===== config.mk =====
export PLATFORM = ihp-sg13g2
export DESIGN_NAME = pc_fetch_flat
export DESIGN_NICKNAME = d
export VERILOG_FILES = /design/src/rtl/processador_pkg.sv /design/src/rtl/pc_fetch_if.sv /design/src/rtl/pc_fetch.sv /design/src/flat_wrapper.sv
export SDC_FILE = /design/constraint.sdc
export NUM_CORES = 1
export LEC_CHECK = 0
export BUFFER_PORTS_ARGS = -buffer_cell sg13g2_buf_2
export CORE_MARGIN = 22
export CORE_UTILIZATION = 39
export DETAILED_ROUTE_END_ITERATION = 6
export PLACE_DENSITY_LB_ADDON = 0.2
export SYNTH_ARGS = -nofsm -noshare
export SYNTH_HDL_FRONTEND = slang
export SYNTH_SLANG_ARGS = --single-unit

===== constraint.sdc =====
create_clock -name clk -period 1.7 [get_ports clk]
set_input_delay 0.17 -clock clk [delete_from_list [all_inputs] [get_ports clk]]
set_output_delay 0.17 -clock clk [all_outputs]
set_load 0.05 [all_outputs]

===== src/rtl/processador_pkg.sv =====
// Shared processor definitions: fetch-sequencer state encoding and address constants.
package processador_pkg;

    typedef enum logic [1:0] {
        INIT  = 2'd0,
        FETCH = 2'd1,
        HOLD  = 2'd2,
        ERRO  = 2'd3
    } fetch_state_t;

    localparam int unsigned INSTR_BYTES        = 4;
    localparam logic [31:0] DEFAULT_RESET_ADDR = 32'h0000_0000;

endpackage


===== src/rtl/pc_fetch_if.sv =====
// Instruction-memory request/acknowledge bus between the fetch sequencer and memory.
interface pc_fetch_if;

    // mem_req is a level held from FETCH entry until the cycle mem_ack is sampled high;
    // mem_ack is a one-cycle pulse qualifying mem_rdata and is ignored while mem_req=0.
    logic        mem_req;
    logic [31:0] mem_addr;
    logic        mem_ack;
    logic [31:0] mem_rdata;

    modport master (
        output mem_req,
        output mem_addr,
        input  mem_ack,
        input  mem_rdata
    );

    modport slave (
        input  mem_req,
        input  mem_addr,
        output mem_ack,
        output mem_rdata
    );

endinterface


===== src/rtl/pc_fetch.sv =====
// PC register and instruction-fetch sequencer (INIT/FETCH/HOLD/ERRO).
// Optional misaligned-target trap enabled by defining PC_FETCH_ALIGN_CHECK_EN.
module pc_fetch
    import processador_pkg::*;
#(
    parameter logic [31:0] RESET_ADDR = DEFAULT_RESET_ADDR
) (
    input  logic              clk,
    input  logic              rst_n,
    pc_fetch_if.master        mem,
    input  logic [31:0]       proxEnd,
    input  logic              avanca,
    output logic [31:0]       pc,
    output logic [31:0]       endAtual,
    output logic [31:0]       instr,
    output logic              instr_valid,
    output logic [31:0]       num_busca,
    output logic              erro_alin,
    output fetch_state_t      state
);

    fetch_state_t state_nxt;
    logic [31:0]  pc_nxt;
    logic [31:0]  instr_nxt;
    logic [31:0]  num_busca_nxt;

    always_ff @(posedge clk or negedge rst_n) begin
        if (!rst_n) begin
            state     <= INIT;
            pc        <= RESET_ADDR;
            instr     <= 32'h0;
            num_busca <= 32'h0;
        end else begin
            state     <= state_nxt;
            pc        <= pc_nxt;
            instr     <= instr_nxt;
            num_busca <= num_busca_nxt;
        end
    end

    always_comb begin
        state_nxt     = state;
        pc_nxt        = pc;
        instr_nxt     = instr;
        num_busca_nxt = num_busca;
        case (state)
            INIT: state_nxt = FETCH;
            FETCH: begin
                if (mem.mem_ack) begin
                    instr_nxt = mem.mem_rdata;
                    state_nxt = HOLD;
                end
            end
            HOLD: begin
                if (avanca) begin
`ifdef PC_FETCH_ALIGN_CHECK_EN
                    // A misaligned target keeps the last good PC and traps.
                    if (proxEnd[1:0] != 2'b00) begin
                        state_nxt = ERRO;
                    end else begin
                        pc_nxt        = proxEnd;
                        num_busca_nxt = num_busca + 32'd1;
                        state_nxt     = FETCH;
                    end
`else
                    pc_nxt        = proxEnd & ~32'(INSTR_BYTES - 1);
                    num_busca_nxt = num_busca + 32'd1;
                    state_nxt     = FETCH;
`endif
                end
            end
`ifdef PC_FETCH_ALIGN_CHECK_EN
            ERRO:    state_nxt = ERRO;
`else
            ERRO:    state_nxt = INIT;
`endif
            default: state_nxt = INIT;
        endcase
    end

    assign endAtual     = pc + 32'(INSTR_BYTES);
    assign mem.mem_req  = (state == FETCH);
    assign mem.mem_addr = pc;
    assign instr_valid  = (state == HOLD);
`ifdef PC_FETCH_ALIGN_CHECK_EN
    assign erro_alin    = (state == ERRO);
`else
    assign erro_alin    = 1'b0;
`endif

endmodule


===== src/flat_wrapper.sv =====
// flat-port wrapper written by rule: the top's interface ports become plain ports
module pc_fetch_flat import processador_pkg::*;
#(
    parameter logic [31:0] RESET_ADDR = DEFAULT_RESET_ADDR
)
  (clk, rst_n, proxEnd, avanca, pc, endAtual, instr, instr_valid, num_busca, erro_alin, state, mem_mem_req, mem_mem_addr, mem_mem_ack, mem_mem_rdata);
  pc_fetch_if mem_i ();
  input  logic clk;
  input  logic rst_n;
  input  logic [31:0] proxEnd;
  input  logic avanca;
  output logic [31:0] pc;
  output logic [31:0] endAtual;
  output logic [31:0] instr;
  output logic instr_valid;
  output logic [31:0] num_busca;
  output logic erro_alin;
  output fetch_state_t state;
  output wire logic [$bits(mem_i.mem_req)-1:0] mem_mem_req;
  output wire logic [$bits(mem_i.mem_addr)-1:0] mem_mem_addr;
  input wire logic [$bits(mem_i.mem_ack)-1:0] mem_mem_ack;
  input wire logic [$bits(mem_i.mem_rdata)-1:0] mem_mem_rdata;
  assign mem_mem_req = mem_i.mem_req;
  assign mem_mem_addr = mem_i.mem_addr;
  assign mem_i.mem_ack = mem_mem_ack;
  assign mem_i.mem_rdata = mem_mem_rdata;
  pc_fetch #(.RESET_ADDR(RESET_ADDR)) u_core (.clk(clk), .rst_n(rst_n), .mem(mem_i), .proxEnd(proxEnd), .avanca(avanca), .pc(pc), .endAtual(endAtual), .instr(instr), .instr_valid(instr_valid), .num_busca(num_busca), .erro_alin(erro_alin), .state(state));
endmodule

# [Word level (Yosys, flattened, before mapping)]
# Index checks and enable logic that the tools add are counted.
[totals] reg_bits=96 inputBits=68 out_inout_bits=165
[op_classes] addsub=2 n_eq_ne=5 n_mux=3 n_reduce_logical=4
[op_table] op="adder 32 x 1 -> 32 bit (second input constant)" n=1
[op_table] op="adder 32 x 3 -> 32 bit (second input constant)" n=1
[op_table] op="case mux 2 bit (4 select lines)" n=1
[op_table] op="AND reduction 2 bit" n=3
[op_table] op="== test 2 bit (second input constant)" n=2
[op_table] op="two-way mux 2 bit" n=2
[op_table] op="== test 2 x 1 -> 1 bit (second input constant)" n=1
[op_table] op="zero test 2 bit" n=1
[op_table] op="inequality test 2 x 1 -> 1 bit (second input constant)" n=1
[op_table] op="inequality test 2 bit (second input constant)" n=1

# [Longest topological paths before layout]
# Gate-level depths: netlist of run 1.
[depth] ltp_word=3 ltp_mapped=7 depth_no_buf=5

# [Least setup slack after synthesis of run 1]
# OpenSTA, ideal clock, no wires.
[synth_path] kind="reg2out" from="reg u_core.pc[2] (netlist: u_core.mem.mem_addr[2])" to="out endAtual[31]" arrival_ns=1.573 slack_ns=-0.043 stages_incl_launch_ff=7 n_path_buf=1 path_cell_list="dfrbpq_1 > nand4_1 > or3_1 > buf_4 > nor4_2 > nand3_1 > xnor2_1"
[synth_between] elab_chain_cells=1
[synth_rtl] item="start, declared" line="pc_fetch.sv:13" rtl="output logic [31:0] pc,"
[synth_rtl] item="start signal, assigned" line="pc_fetch.sv:35" rtl="pc <= pc_nxt;"
[synth_rtl] item="adder 32 x 3 -> 32 bit" line="pc_fetch.sv:81" rtl="assign endAtual = pc + 32'(INSTR_BYTES);"
[synth_rtl] item="end, declared" line="flat_wrapper.sv:13" rtl="output logic [31:0] endAtual;"
# No other way between the ends.

# [Worst setup path in the final report of run 1]
[layout_path] from="reg u_core.pc[5] (netlist: u_core.mem.mem_addr[5])" to="out endAtual[23]"
# Same word-level chain as after synthesis.

==> results of run 1 <==
## path summary, 6_finish.rpt
path	start	to	slack, ns	depth (start not counted)
setup / recovery	u_core.mem.mem_addr[5]	endAtual[23]	-0.007	7
hold reg to reg	u_core.num_busca[31]	u_core.num_busca[31]	0.29	1
max in group asynchronous	rst_n	u_core.mem.mem_addr[7]	1.03	3
min in group asynchronous	rst_n	u_core.num_busca[20]	0.11	1
hold / removal	avanca	u_core.state[1]	0.04	2
setup reg to reg	u_core.num_busca[9]	u_core.num_busca[26]	0.26	6
## metrics by stage
step / setup TNS, ns / instances / total power (uW) / util, % / hold slack [ns]
floorplan: 0 / 380 / 8202 / - / 0.2514
global placement: 0 / 590 / 9682 / 50.02 / 0.2687
finish: -0.006585 / 653 / 12150 / 56.36 / 0.04462
global route: -0.6391 / 653 / 12570 / 56.36 / 0.02857
CTS: -0.04711 / 631 / 12020 / 54.96 / 0.02723
detailed placement: 0 / 590 / 9714 / 50.02 / 0.2691
## logic make-up after synthesis
logic type | after synthesis | synth area share [%]
compound gates | 2 | 0.2456
other cells | 1 | 0.08947
buf+inv | 56 | 5.122
xor+xnor | 61 | 10.91
flops | 96 | 57.97
mux | 62 | 13.87
simple gates | 96 | 11.79
## routing by layer
layer | wire (um) | part of all wire (%) | vias to the layer above
Metal5 | 0 | 0 | -
Metal4 | 44 | 0.22 | 0
Metal3 | 8724 | 43 | 14
Metal2 | 11510 | 57 | 1646
Metal1 | - | - | 1870
## critical path, cell delays in order (launching register included)
cell and delay (ns):
dfrbpq_2 0.20, nand4_1 0.17, or3_2 0.29, buf_1 0.11
nor4_2 0.14, nand2_1 0.10, xnor2_1 0.12, buf_8 0.12
## cell usage in the layout, fill, tap and decap left out
cell type | Yosys | final
nor4_1 | 2 | 1
buf_2 | 1 | 211
and2_1 | 6 | 6
nor2b_2 | 1 | 1
tielo | 1 | 7
a22oi_1 | 1 | 1
nor2b_1 | 2 | 2
and4_1 | 5 | 5
dfrbpq_1 | 96 | 82
nor2_2 | 0 | 2
nor3_1 | 6 | 5
nor4_2 | 3 | 4
nor2_1 | 7 | 5
o21ai_1 | 1 | 1
buf_4 | 1 | 6
nand4_1 | 19 | 19
or4_1 | 1 | 1
nand2_2 | 0 | 1
nor3_2 | 1 | 2
nand3_1 | 15 | 15
or3_2 | 0 | 1
and3_1 | 3 | 3
nand3b_1 | 1 | 1
mux2_1 | 62 | 62
inv_1 | 9 | 9
xor2_1 | 16 | 16
xnor2_1 | 45 | 45
or2_1 | 1 | 1
dfrbpq_2 | 0 | 14
buf_16 | 0 | 16
nand2_1 | 22 | 21
buf_1 | 44 | 78
buf_8 | 1 | 9
## state kept, by name (all words and copies together) (netlist names)
signal,flops
u_core.instr,32
u_core.mem.mem_addr,30
u_core.num_busca,32
u_core.state,2
## timing repair
item                                    CTS  global route
endpoints found under the hold margin     0             0
resized for setup                        12            24
setup buffers                             9            22
pin swaps                                10            16
endpoints found under the setup margin   11            16
## power by group
group / total [uW] / switching (uW) / internal, uW
registers: 4660 / 473 / 4190
logic: 5280 / 3570 / 1710
clock network: 2200 / 696 / 1510
## cell type report
type,count,share of cell area [%]
clock buffer,32,7.561
inverter,9,0.4316
multi-input combinational,221,26.58
sequential,96,41.66
tie,7,0.4476
timing repair buffer,288,23.32
==> impl_metrics.tcl, run 1 <==
set metrics [dict create \
    status "finished with violations" \
    failed_checks "fanout limit, setup timing" \
    num_rows 37 \
    synth.distinct_cells 29 \
    maxSlewViolCount 0 \
    synth_area_leaders "dfrbpq_1, mux2_1, xnor2_1, buf_1, xor2_1" \
    drive_gt1_share_pct 40.89 \
    syn2layout_area_growth_pct 39.92 \
    grt_setup_unrepaired "true" \
    crit_fanout 7 \
    setup_viol 1 \
    multi_input_area_um2 3017 \
    endpoint_kind "output pin" \
    ys_seq_area_share_pct 57.97 \
    ys_top_cells_by_count "dfrbpq_1, mux2_1, xnor2_1" \
    synth_seq_cells 96 \
    clock-root-buffer "buf_8" \
    final_cell_area_um2 11350 \
    clk_pin_slew_ns 0.03 \
    die_w_um 188.2 \
    vias 3530 \
    fin_ws_ns -0.006585 \
    netlist_area_um2 8112 \
    finalCriticalPeriod_ns 1.707 \
    leakage_uw 0.6412 \
    maxCapViolCount 0 \
    post-synth-top-count-cell "dfrbpq_1" \
    grtUsagemetal3_pct 11.64 \
    n_antenna_cell 0 \
    grt_pass1_wl_mm 28.96 \
    place_congestion 0.6114 \
    required_ns 1.53 \
    ios 233 \
    power.density_nw_per_um2 1070 \
    placed_cell_area_um2 10070 \
    finalCritPeriodShare_pct 100.4 \
    clockBufferDepth 2 \
    grt_max_degree 17 \
    synth_top_area_cell "dfrbpq_1" \
    tapCellCount 0 \
    synthCells 374 \
    antenna_found_initial 0 \
    finClkSkew_ns 0.004492 \
    antenna_left 0 \
    cp-start-kind "flip-flop" \
    portBuffers 223 \
    core_um2 20140 \
    maxSlewHeadroom_pct 87.57 \
    finalHoldViolCount 0 \
    dieArea_um2 35430 \
    avgSynthCellArea_um2 21.69 \
    seq_area_um2 4728 \
    grt.total_usage_pct 7.380 \
    cp.arrival_ns 1.54 \
    synth_top_area_share_pct 57.97 \
    hp-class "in2reg" \
    clkLatencyLatePin_ns 0.29 \
    grt-busiest-layer "Metal2" \
    fillers 1058 \
    ys.flop_type "dfrbpq_1" \
    grtUsagemetal4_pct 0 \
    detailed_place_hpwl_mm 16.28 \
    ys_warn_count 1 \
    grt_pass1_vias 3684 \
    cts.sinks 96 \
    worst_slew_pin_slew_ns 0.3118 \
    nNetsFinal 708 \
    peakVddDrop_uv 24680 \
    htree_levels 4 \
    start_util_pct 40.28 \
    preCtsSetupSlack_ns 0.1809 \
    cts_inserted_buffers 17 \
    drt_iter0_markers 132 \
    use_metal2_pct 18.68 \
    drv_fanout 1 \
    cts_tree "done" \
    timing.fmax_mhz 586.0 \
    wl_mm 20.28 \
    wl_per_cell_um 31.06 \
    dr.pass1.iters 4 \
    dieHeight_um 188.2 \
    holdBufCountCts 0 \
    vias_per_cell 5.406 \
    drc 0 \
    gr-total-overflow 0 \
    crit_type "reg2out" \
]
No activity file was read; power rests on OpenSTA's default activity.
==> run 2, diff against run 1 <==
--- a/config.mk
+++ b/config.mk
@@ -10,6 +10,8 @@
 export CORE_UTILIZATION = 39
 export DETAILED_ROUTE_END_ITERATION = 6
 export PLACE_DENSITY_LB_ADDON = 0.2
+export REMOVE_ABC_BUFFERS = 1
+export SETUP_SLACK_MARGIN = 0.05
 export SYNTH_ARGS = -nofsm -noshare
 export SYNTH_HDL_FRONTEND = slang
 export SYNTH_SLANG_ARGS = --single-unit
==> run 2 against run 1 <==
- the flow finishes with violations (fanout limit)
- non-clock buffer count is 4 higher
- clock power is 6% lower
- register-to-register slack hardly changed
- total power is 1.2% lower
- cell area hardly changed
- fmax is 2.9% higher
- wire length is 3.5% lower
- sequential cell count stayed put
- combinational power is 0.8% higher
- utilization hardly changed
- sequential share of layout area hardly changed
- setup slack better by 0.049 ns
- critical path type unchanged
- critical endpoint is now endAtual[28]
- largest power group unchanged
- highest routed layer unchanged
==> impl_metrics.tcl, run 2 (same netlist as run 1, synthesis figures left out) <==
set metrics [dict create \
    status "finished with violations" \
    failed_checks "fanout limit" \
    place_congestion 0.6250 \
    drt_iter0_markers 112 \
    grt_max_degree 17 \
    num_rows 37 \
    detailed_place_hpwl_mm 15.93 \
    stdcell_count 642 \
    finClkSkew_ns 0.003506 \
    mostFrequentLayoutCells "buf_2, dfrbpq_1, mux2_1, buf_1, xnor2_1" \
    dieHeight_um 188.2 \
    wl_per_cell_um 30.50 \
    cp_cell_sequence "and4_1, nand4_1, buf_1, nor3_2, nand4_1, xnor2_1, buf_4" \
    die_w_um 188.2 \
    hold_depth 2 \
    final_cell_area_um2 11350 \
    worstSetupStartpoint "u_core.mem.mem_addr[19]" \
    drv_fanout 1 \
    placed_cells 594 \
    maxCapViolCount 0 \
    portBuffers 223 \
    core_um2 20140 \
    cts_tree "done" \
    path_depth 7 \
    cp-start-kind "flip-flop" \
    dr.pass1.iters 4 \
    clockBufferDepth 2 \
    critPathMaxStageDelay_ns 0.22 \
    endpoint_kind "output pin" \
    net-switching-power_uw 4656 \
    finalCritPeriodShare_pct 97.53 \
    cts.sinks 96 \
    power.density_nw_per_um2 1058 \
    antenna_found_initial 0 \
    crit_fanout 7 \
    vias_per_cell 5.293 \
    syn2layout_area_growth_pct 39.86 \
    ff2ff_path_depth 6 \
    clk_pin_slew_ns 0.03 \
    gr-total-overflow 0 \
    holdWs_ns 0.05787 \
    ios 233 \
    n_antenna_cell 0 \
    worst_slew_pin_slew_ns 0.3749 \
    finalCriticalPeriod_ns 1.658 \
    htree_levels 4 \
    crit_type "reg2out" \
    required_ns 1.53 \
    cp.buffers_inverters 2 \
    hp-class "in2reg" \
    crit_family "simple AND/OR/NAND/NOR gates" \
    wl_mm 19.58 \
    p_comb_share_pct 44.3 \
    intPower_uw 7350 \
    placed_cell_area_um2 10090 \
    dieArea_um2 35430 \
    top_layer "Metal4" \
    grt.total_usage_pct 7.331 \
    min_from "avanca" \
    totalNegativeSetupSlack_ns 0 \
    clkLatencyLatePin_ns 0.29 \
    peakVddDrop_uv 23410 \
    grt_pass1_wl_mm 29.01 \
    seqPwrFrac_pct 38.6 \
    p_sw_share_pct 38.78 \
    start_util_pct 40.28 \
    wl_metal4_um 50 \
    mostFrequentLayoutCell "buf_2" \
    grt_setup_unrepaired "true" \
    tapCellCount 0 \
    maxSlewViolCount 0 \
    drc 0 \
    wl_metal2_mm 11.02 \
    clock-root-buffer "buf_8" \
    worst_r2r_startpoint "u_core.num_busca[9]" \
    cp.arrival_ns 1.49 \
    holdBufCountCts 0 \
    p_clk_share_pct 17.1 \
    leakage_uw 0.6424 \
    cp_slowest_cell "dfrbpq_2" \
    antenna_left 0 \
    cts_inserted_buffers 17 \
    maxSlewHeadroom_pct 85.05 \
    finalHoldViolCount 0 \
    vias 3398 \
    grt_pass1_vias 3777 \
    drive_gt1_share_pct 42.83 \
    cp_common_cell "nand4_1" \
    timing.fmax_mhz 603.1 \
    setup_viol 0 \
    nNetsFinal 712 \
    wl_metal3_mm 8.508 \
]
-- run 2: per-layer routing --
| metal | track usage, % | vias up |
|---|---|---|
| Metal3 | 11.78 | 10 |
| Metal1 | - | 1863 |
| Metal4 | 0 | 0 |
| Metal5 | 0 | - |
| Metal2 | 18.28 | 1525 |
-- run 2: layout make-up --
cell class	instances	area [um2]
Clock buffer	17	749.3
Fill cell	1072	8794
Inverter	9	48.99
Multi-Input combinational cell	221	3032
Sequential cell	96	4728
Tie cell	7	50.80
Timing Repair Buffer	292	2736
-- run 2: repair_timing --
item / 4_1_cts / 5_1_grt
setup endpoints to repair: 18 / 17
pin swaps: 14 / 15
resized for setup: 33 / 19
setup buffers: 7 / 25
-- run 2: final timing paths --
check,slack [ns],end
min in group asynchronous,0.12,u_core.num_busca[6]
worst min register to register,0.28,u_core.num_busca[31]
worst max register to register,0.26,u_core.num_busca[21]
worst max-delay path,0.04,endAtual[28]
worst min-delay path,0.06,u_core.state[1]
max in group asynchronous,1.08,u_core.mem.mem_addr[22]
-- run 2: worst reg2reg max path: stages, from the launching register on --
cell and delay (ns):
dfrbpq_1 0.21, and2_1 0.13, nand4_1 0.21, nor4_2 0.39, buf_2 0.19, nand3_1 0.10
xnor2_1 0.10
-- run 2: per-stage QoR --
step,util [%],power (uW),worst slack [ns]
6_report,56.33,12010,0.04194
5_1_grt,56.33,12460,-0.06573
4_1_cts,54.89,11930,0.008197
3_5_place_dp,50.11,9677,0.1464
3_3_place_gp,50.11,9657,0.1758
2_1_floorplan,-,8095,-0.7394
-- run 2: power groups by stage --
stage	clock (uW)	combinational (uW)	sequential, uW
2_1_floorplan	0	1600	6490
3_3_place_gp	0	5000	4660
3_5_place_dp	0	4990	4680
4_1_cts	2090	5160	4680
5_1_grt	2180	5550	4720
6_report	2060	5320	4630
==> run 3, diff against run 2 <==
==> constraint.sdc (replaced) <==
create_clock -name clk -period 1.41 [get_ports clk]
set_input_delay 0.141 -clock clk [delete_from_list [all_inputs] [get_ports clk]]
set_output_delay 0.141 -clock clk [all_outputs]
set_load 0.05 [all_outputs]
==> run 3 against run 2 <==
- the flow finishes with violations (fanout limit, setup timing)
- sequential share of layout area shrank 1.5 points
- clock skew is essentially flat
- non-clock buffer count grew 27
- count of clock-buffer cells in the layout is the same
- first-iteration DRC count grew 46%
- clock power grew 21%
- die area is the same
- worst hold slack lost 0.026 ns
- wire length grew 3.3%
- total power grew 23%
- critical endpoint is now endAtual[21]
==> impl_metrics.tcl, run 3 (same netlist as run 1, synthesis figures left out) <==
set metrics [dict create \
    tapCellCount 0 \
    antenna_left 0 \
    drc 0 \
    vias 3555 \
    fin_ws_ns -0.2509 \
    cp.buffers_inverters 3 \
    rrSetupSlack_ns 0.13 \
    cts_inserted_buffers 17 \
    peakVddDrop_uv 41450 \
    cp-start-kind "flip-flop" \
    dieHeight_um 188.2 \
    portBuffers 223 \
    drive_gt1_share_pct 41.41 \
    crit_fanout 4 \
    clk_pin_slew_ns 0.03 \
    p_comb_share_pct 46.6 \
    cp.arrival_ns 1.52 \
    clkLatencyLatePin_ns 0.29 \
    crit_family "simple AND/OR/NAND/NOR gates" \
    cts_tree "done" \
    mostFrequentLayoutCell "buf_2" \
    cp_slowest_cell "or3_2" \
    dr.pass1.iters 4 \
    htree_levels 4 \
    required_ns 1.27 \
    die_w_um 188.2 \
    finalHoldViolCount 0 \
    endpoint_kind "output pin" \
    final_cell_area_um2 11740 \
    worst_slew_pin_slew_ns 0.2411 \
    syn2layout_area_growth_pct 44.67 \
    dieArea_um2 35430 \
    grt_max_degree 17 \
    detailed_place_hpwl_mm 16.44 \
    net-switching-power_uw 5715 \
    start_util_pct 40.28 \
    antenna_found_initial 0 \
    num_rows 37 \
    power.density_nw_per_um2 1263 \
    ios 233 \
    grt_pass1_wl_mm 30.07 \
    maxSlewViolCount 0 \
    failed_checks "fanout limit, setup timing" \
    place_congestion 0.6181 \
    n_antenna_cell 0 \
    grt_setup_unrepaired "true" \
    holdBufCountCts 0 \
    leakage_uw 0.6233 \
    seqPwrFrac_pct 36.6 \
    mostFrequentLayoutCells "buf_2, dfrbpq_1, buf_1" \
    drt_iter0_markers 164 \
    grt.total_usage_pct 7.604 \
    hp-class "in2reg" \
    core_um2 20140 \
    critPathMaxStageDelay_ns 0.23 \
    wl_per_cell_um 30.24 \
    p_sw_share_pct 38.55 \
    status "finished with violations" \
    cp_common_cell "buf_8" \
    holdWs_ns 0.03163 \
    maxCapViolCount 0 \
    clock-root-buffer "buf_8" \
    clockBufferDepth 2 \
    placed_cell_area_um2 10350 \
    fillers 1051 \
    maxSlewHeadroom_pct 90.39 \
    p_clk_share_pct 16.8 \
    drv_fanout 1 \
    cts.sinks 96 \
    gr-total-overflow 0 \
    vias_per_cell 5.314 \
    intPower_uw 9110 \
    cp_cell_sequence "nand4_1, or3_2, buf_8, buf_2, nor2_2, and4_1, xor2_1, buf_8" \
    timing.fmax_mhz 602.1 \
    wl_mm 20.23 \
    finClkSkew_ns 0.003036 \
    setup_viol 20 \
    finalCriticalPeriod_ns 1.661 \
    crit_type "reg2out" \
    finalCritPeriodShare_pct 117.8 \
    grt_pass1_vias 3843 \
    preCtsSetupSlack_ns 0.02625 \
    nNetsFinal 739 \
    power_uw 14830 \
]
==> run 3: metal layers <==
metal | global-route usage [%] | wire, um
Metal4 | 0 | 167
Metal5 | 0 | 0
Metal3 | 11.98 | 8861
Metal2 | 19.27 | 11200
==> run 3: cell type report <==
type                    instances  area, um2  share of cell area, %
clock buffers                  17      749.3                  6.385
inverters                       9      48.99                 0.4174
multi-input cells             221       3035                  25.87
flip-flops and latches         96       4710                  40.14
tie cells                       7      50.80                 0.4329
repair buffers                319       3141                  26.76
==> run 3: metrics by stage <==
step / cells / util, % / setup TNS, ns
6_report: 669 / 58.27 / -3.137
5_1_grt: 669 / 58.27 / -6.055
4_1_cts: 656 / 57.27 / -3.081
3_5_place_dp: 625 / 51.40 / 0
3_3_place_gp: 625 / 51.40 / 0
2_1_floorplan: 333 / - / -58.41
==> run 3: path summary, 6_finish.rpt <==
check / start / to / depth (start not counted)
worst min register to register: u_core.num_busca[31] / u_core.num_busca[31] / 1
min in group asynchronous: rst_n / u_core.num_busca[6] / 1
worst max-delay path: u_core.mem.mem_addr[8] / endAtual[21] / 8
worst max register to register: u_core.num_busca[14] / u_core.num_busca[26] / 6
max in group asynchronous: rst_n / u_core.mem.mem_addr[16] / 3
worst min-delay path: avanca / u_core.state[1] / 2
==> run 3: power groups by stage <==
stage	Sequential [uW]	Clock (uW)	Combinational, uW
2_1_floorplan	7830	0	1930
5_1_grt	5520	2660	7220
3_5_place_dp	5440	0	6370
6_report	5430	2490	6910
4_1_cts	5420	2550	6820
3_3_place_gp	5420	0	6360
==> run 3: what timing repair did <==
action,4_1_cts,5_1_grt
hold endpoints to repair,0,0
endpoints found under the setup margin,23,31
resized for setup,53,17
setup buffers,14,13
pin swaps,21,18
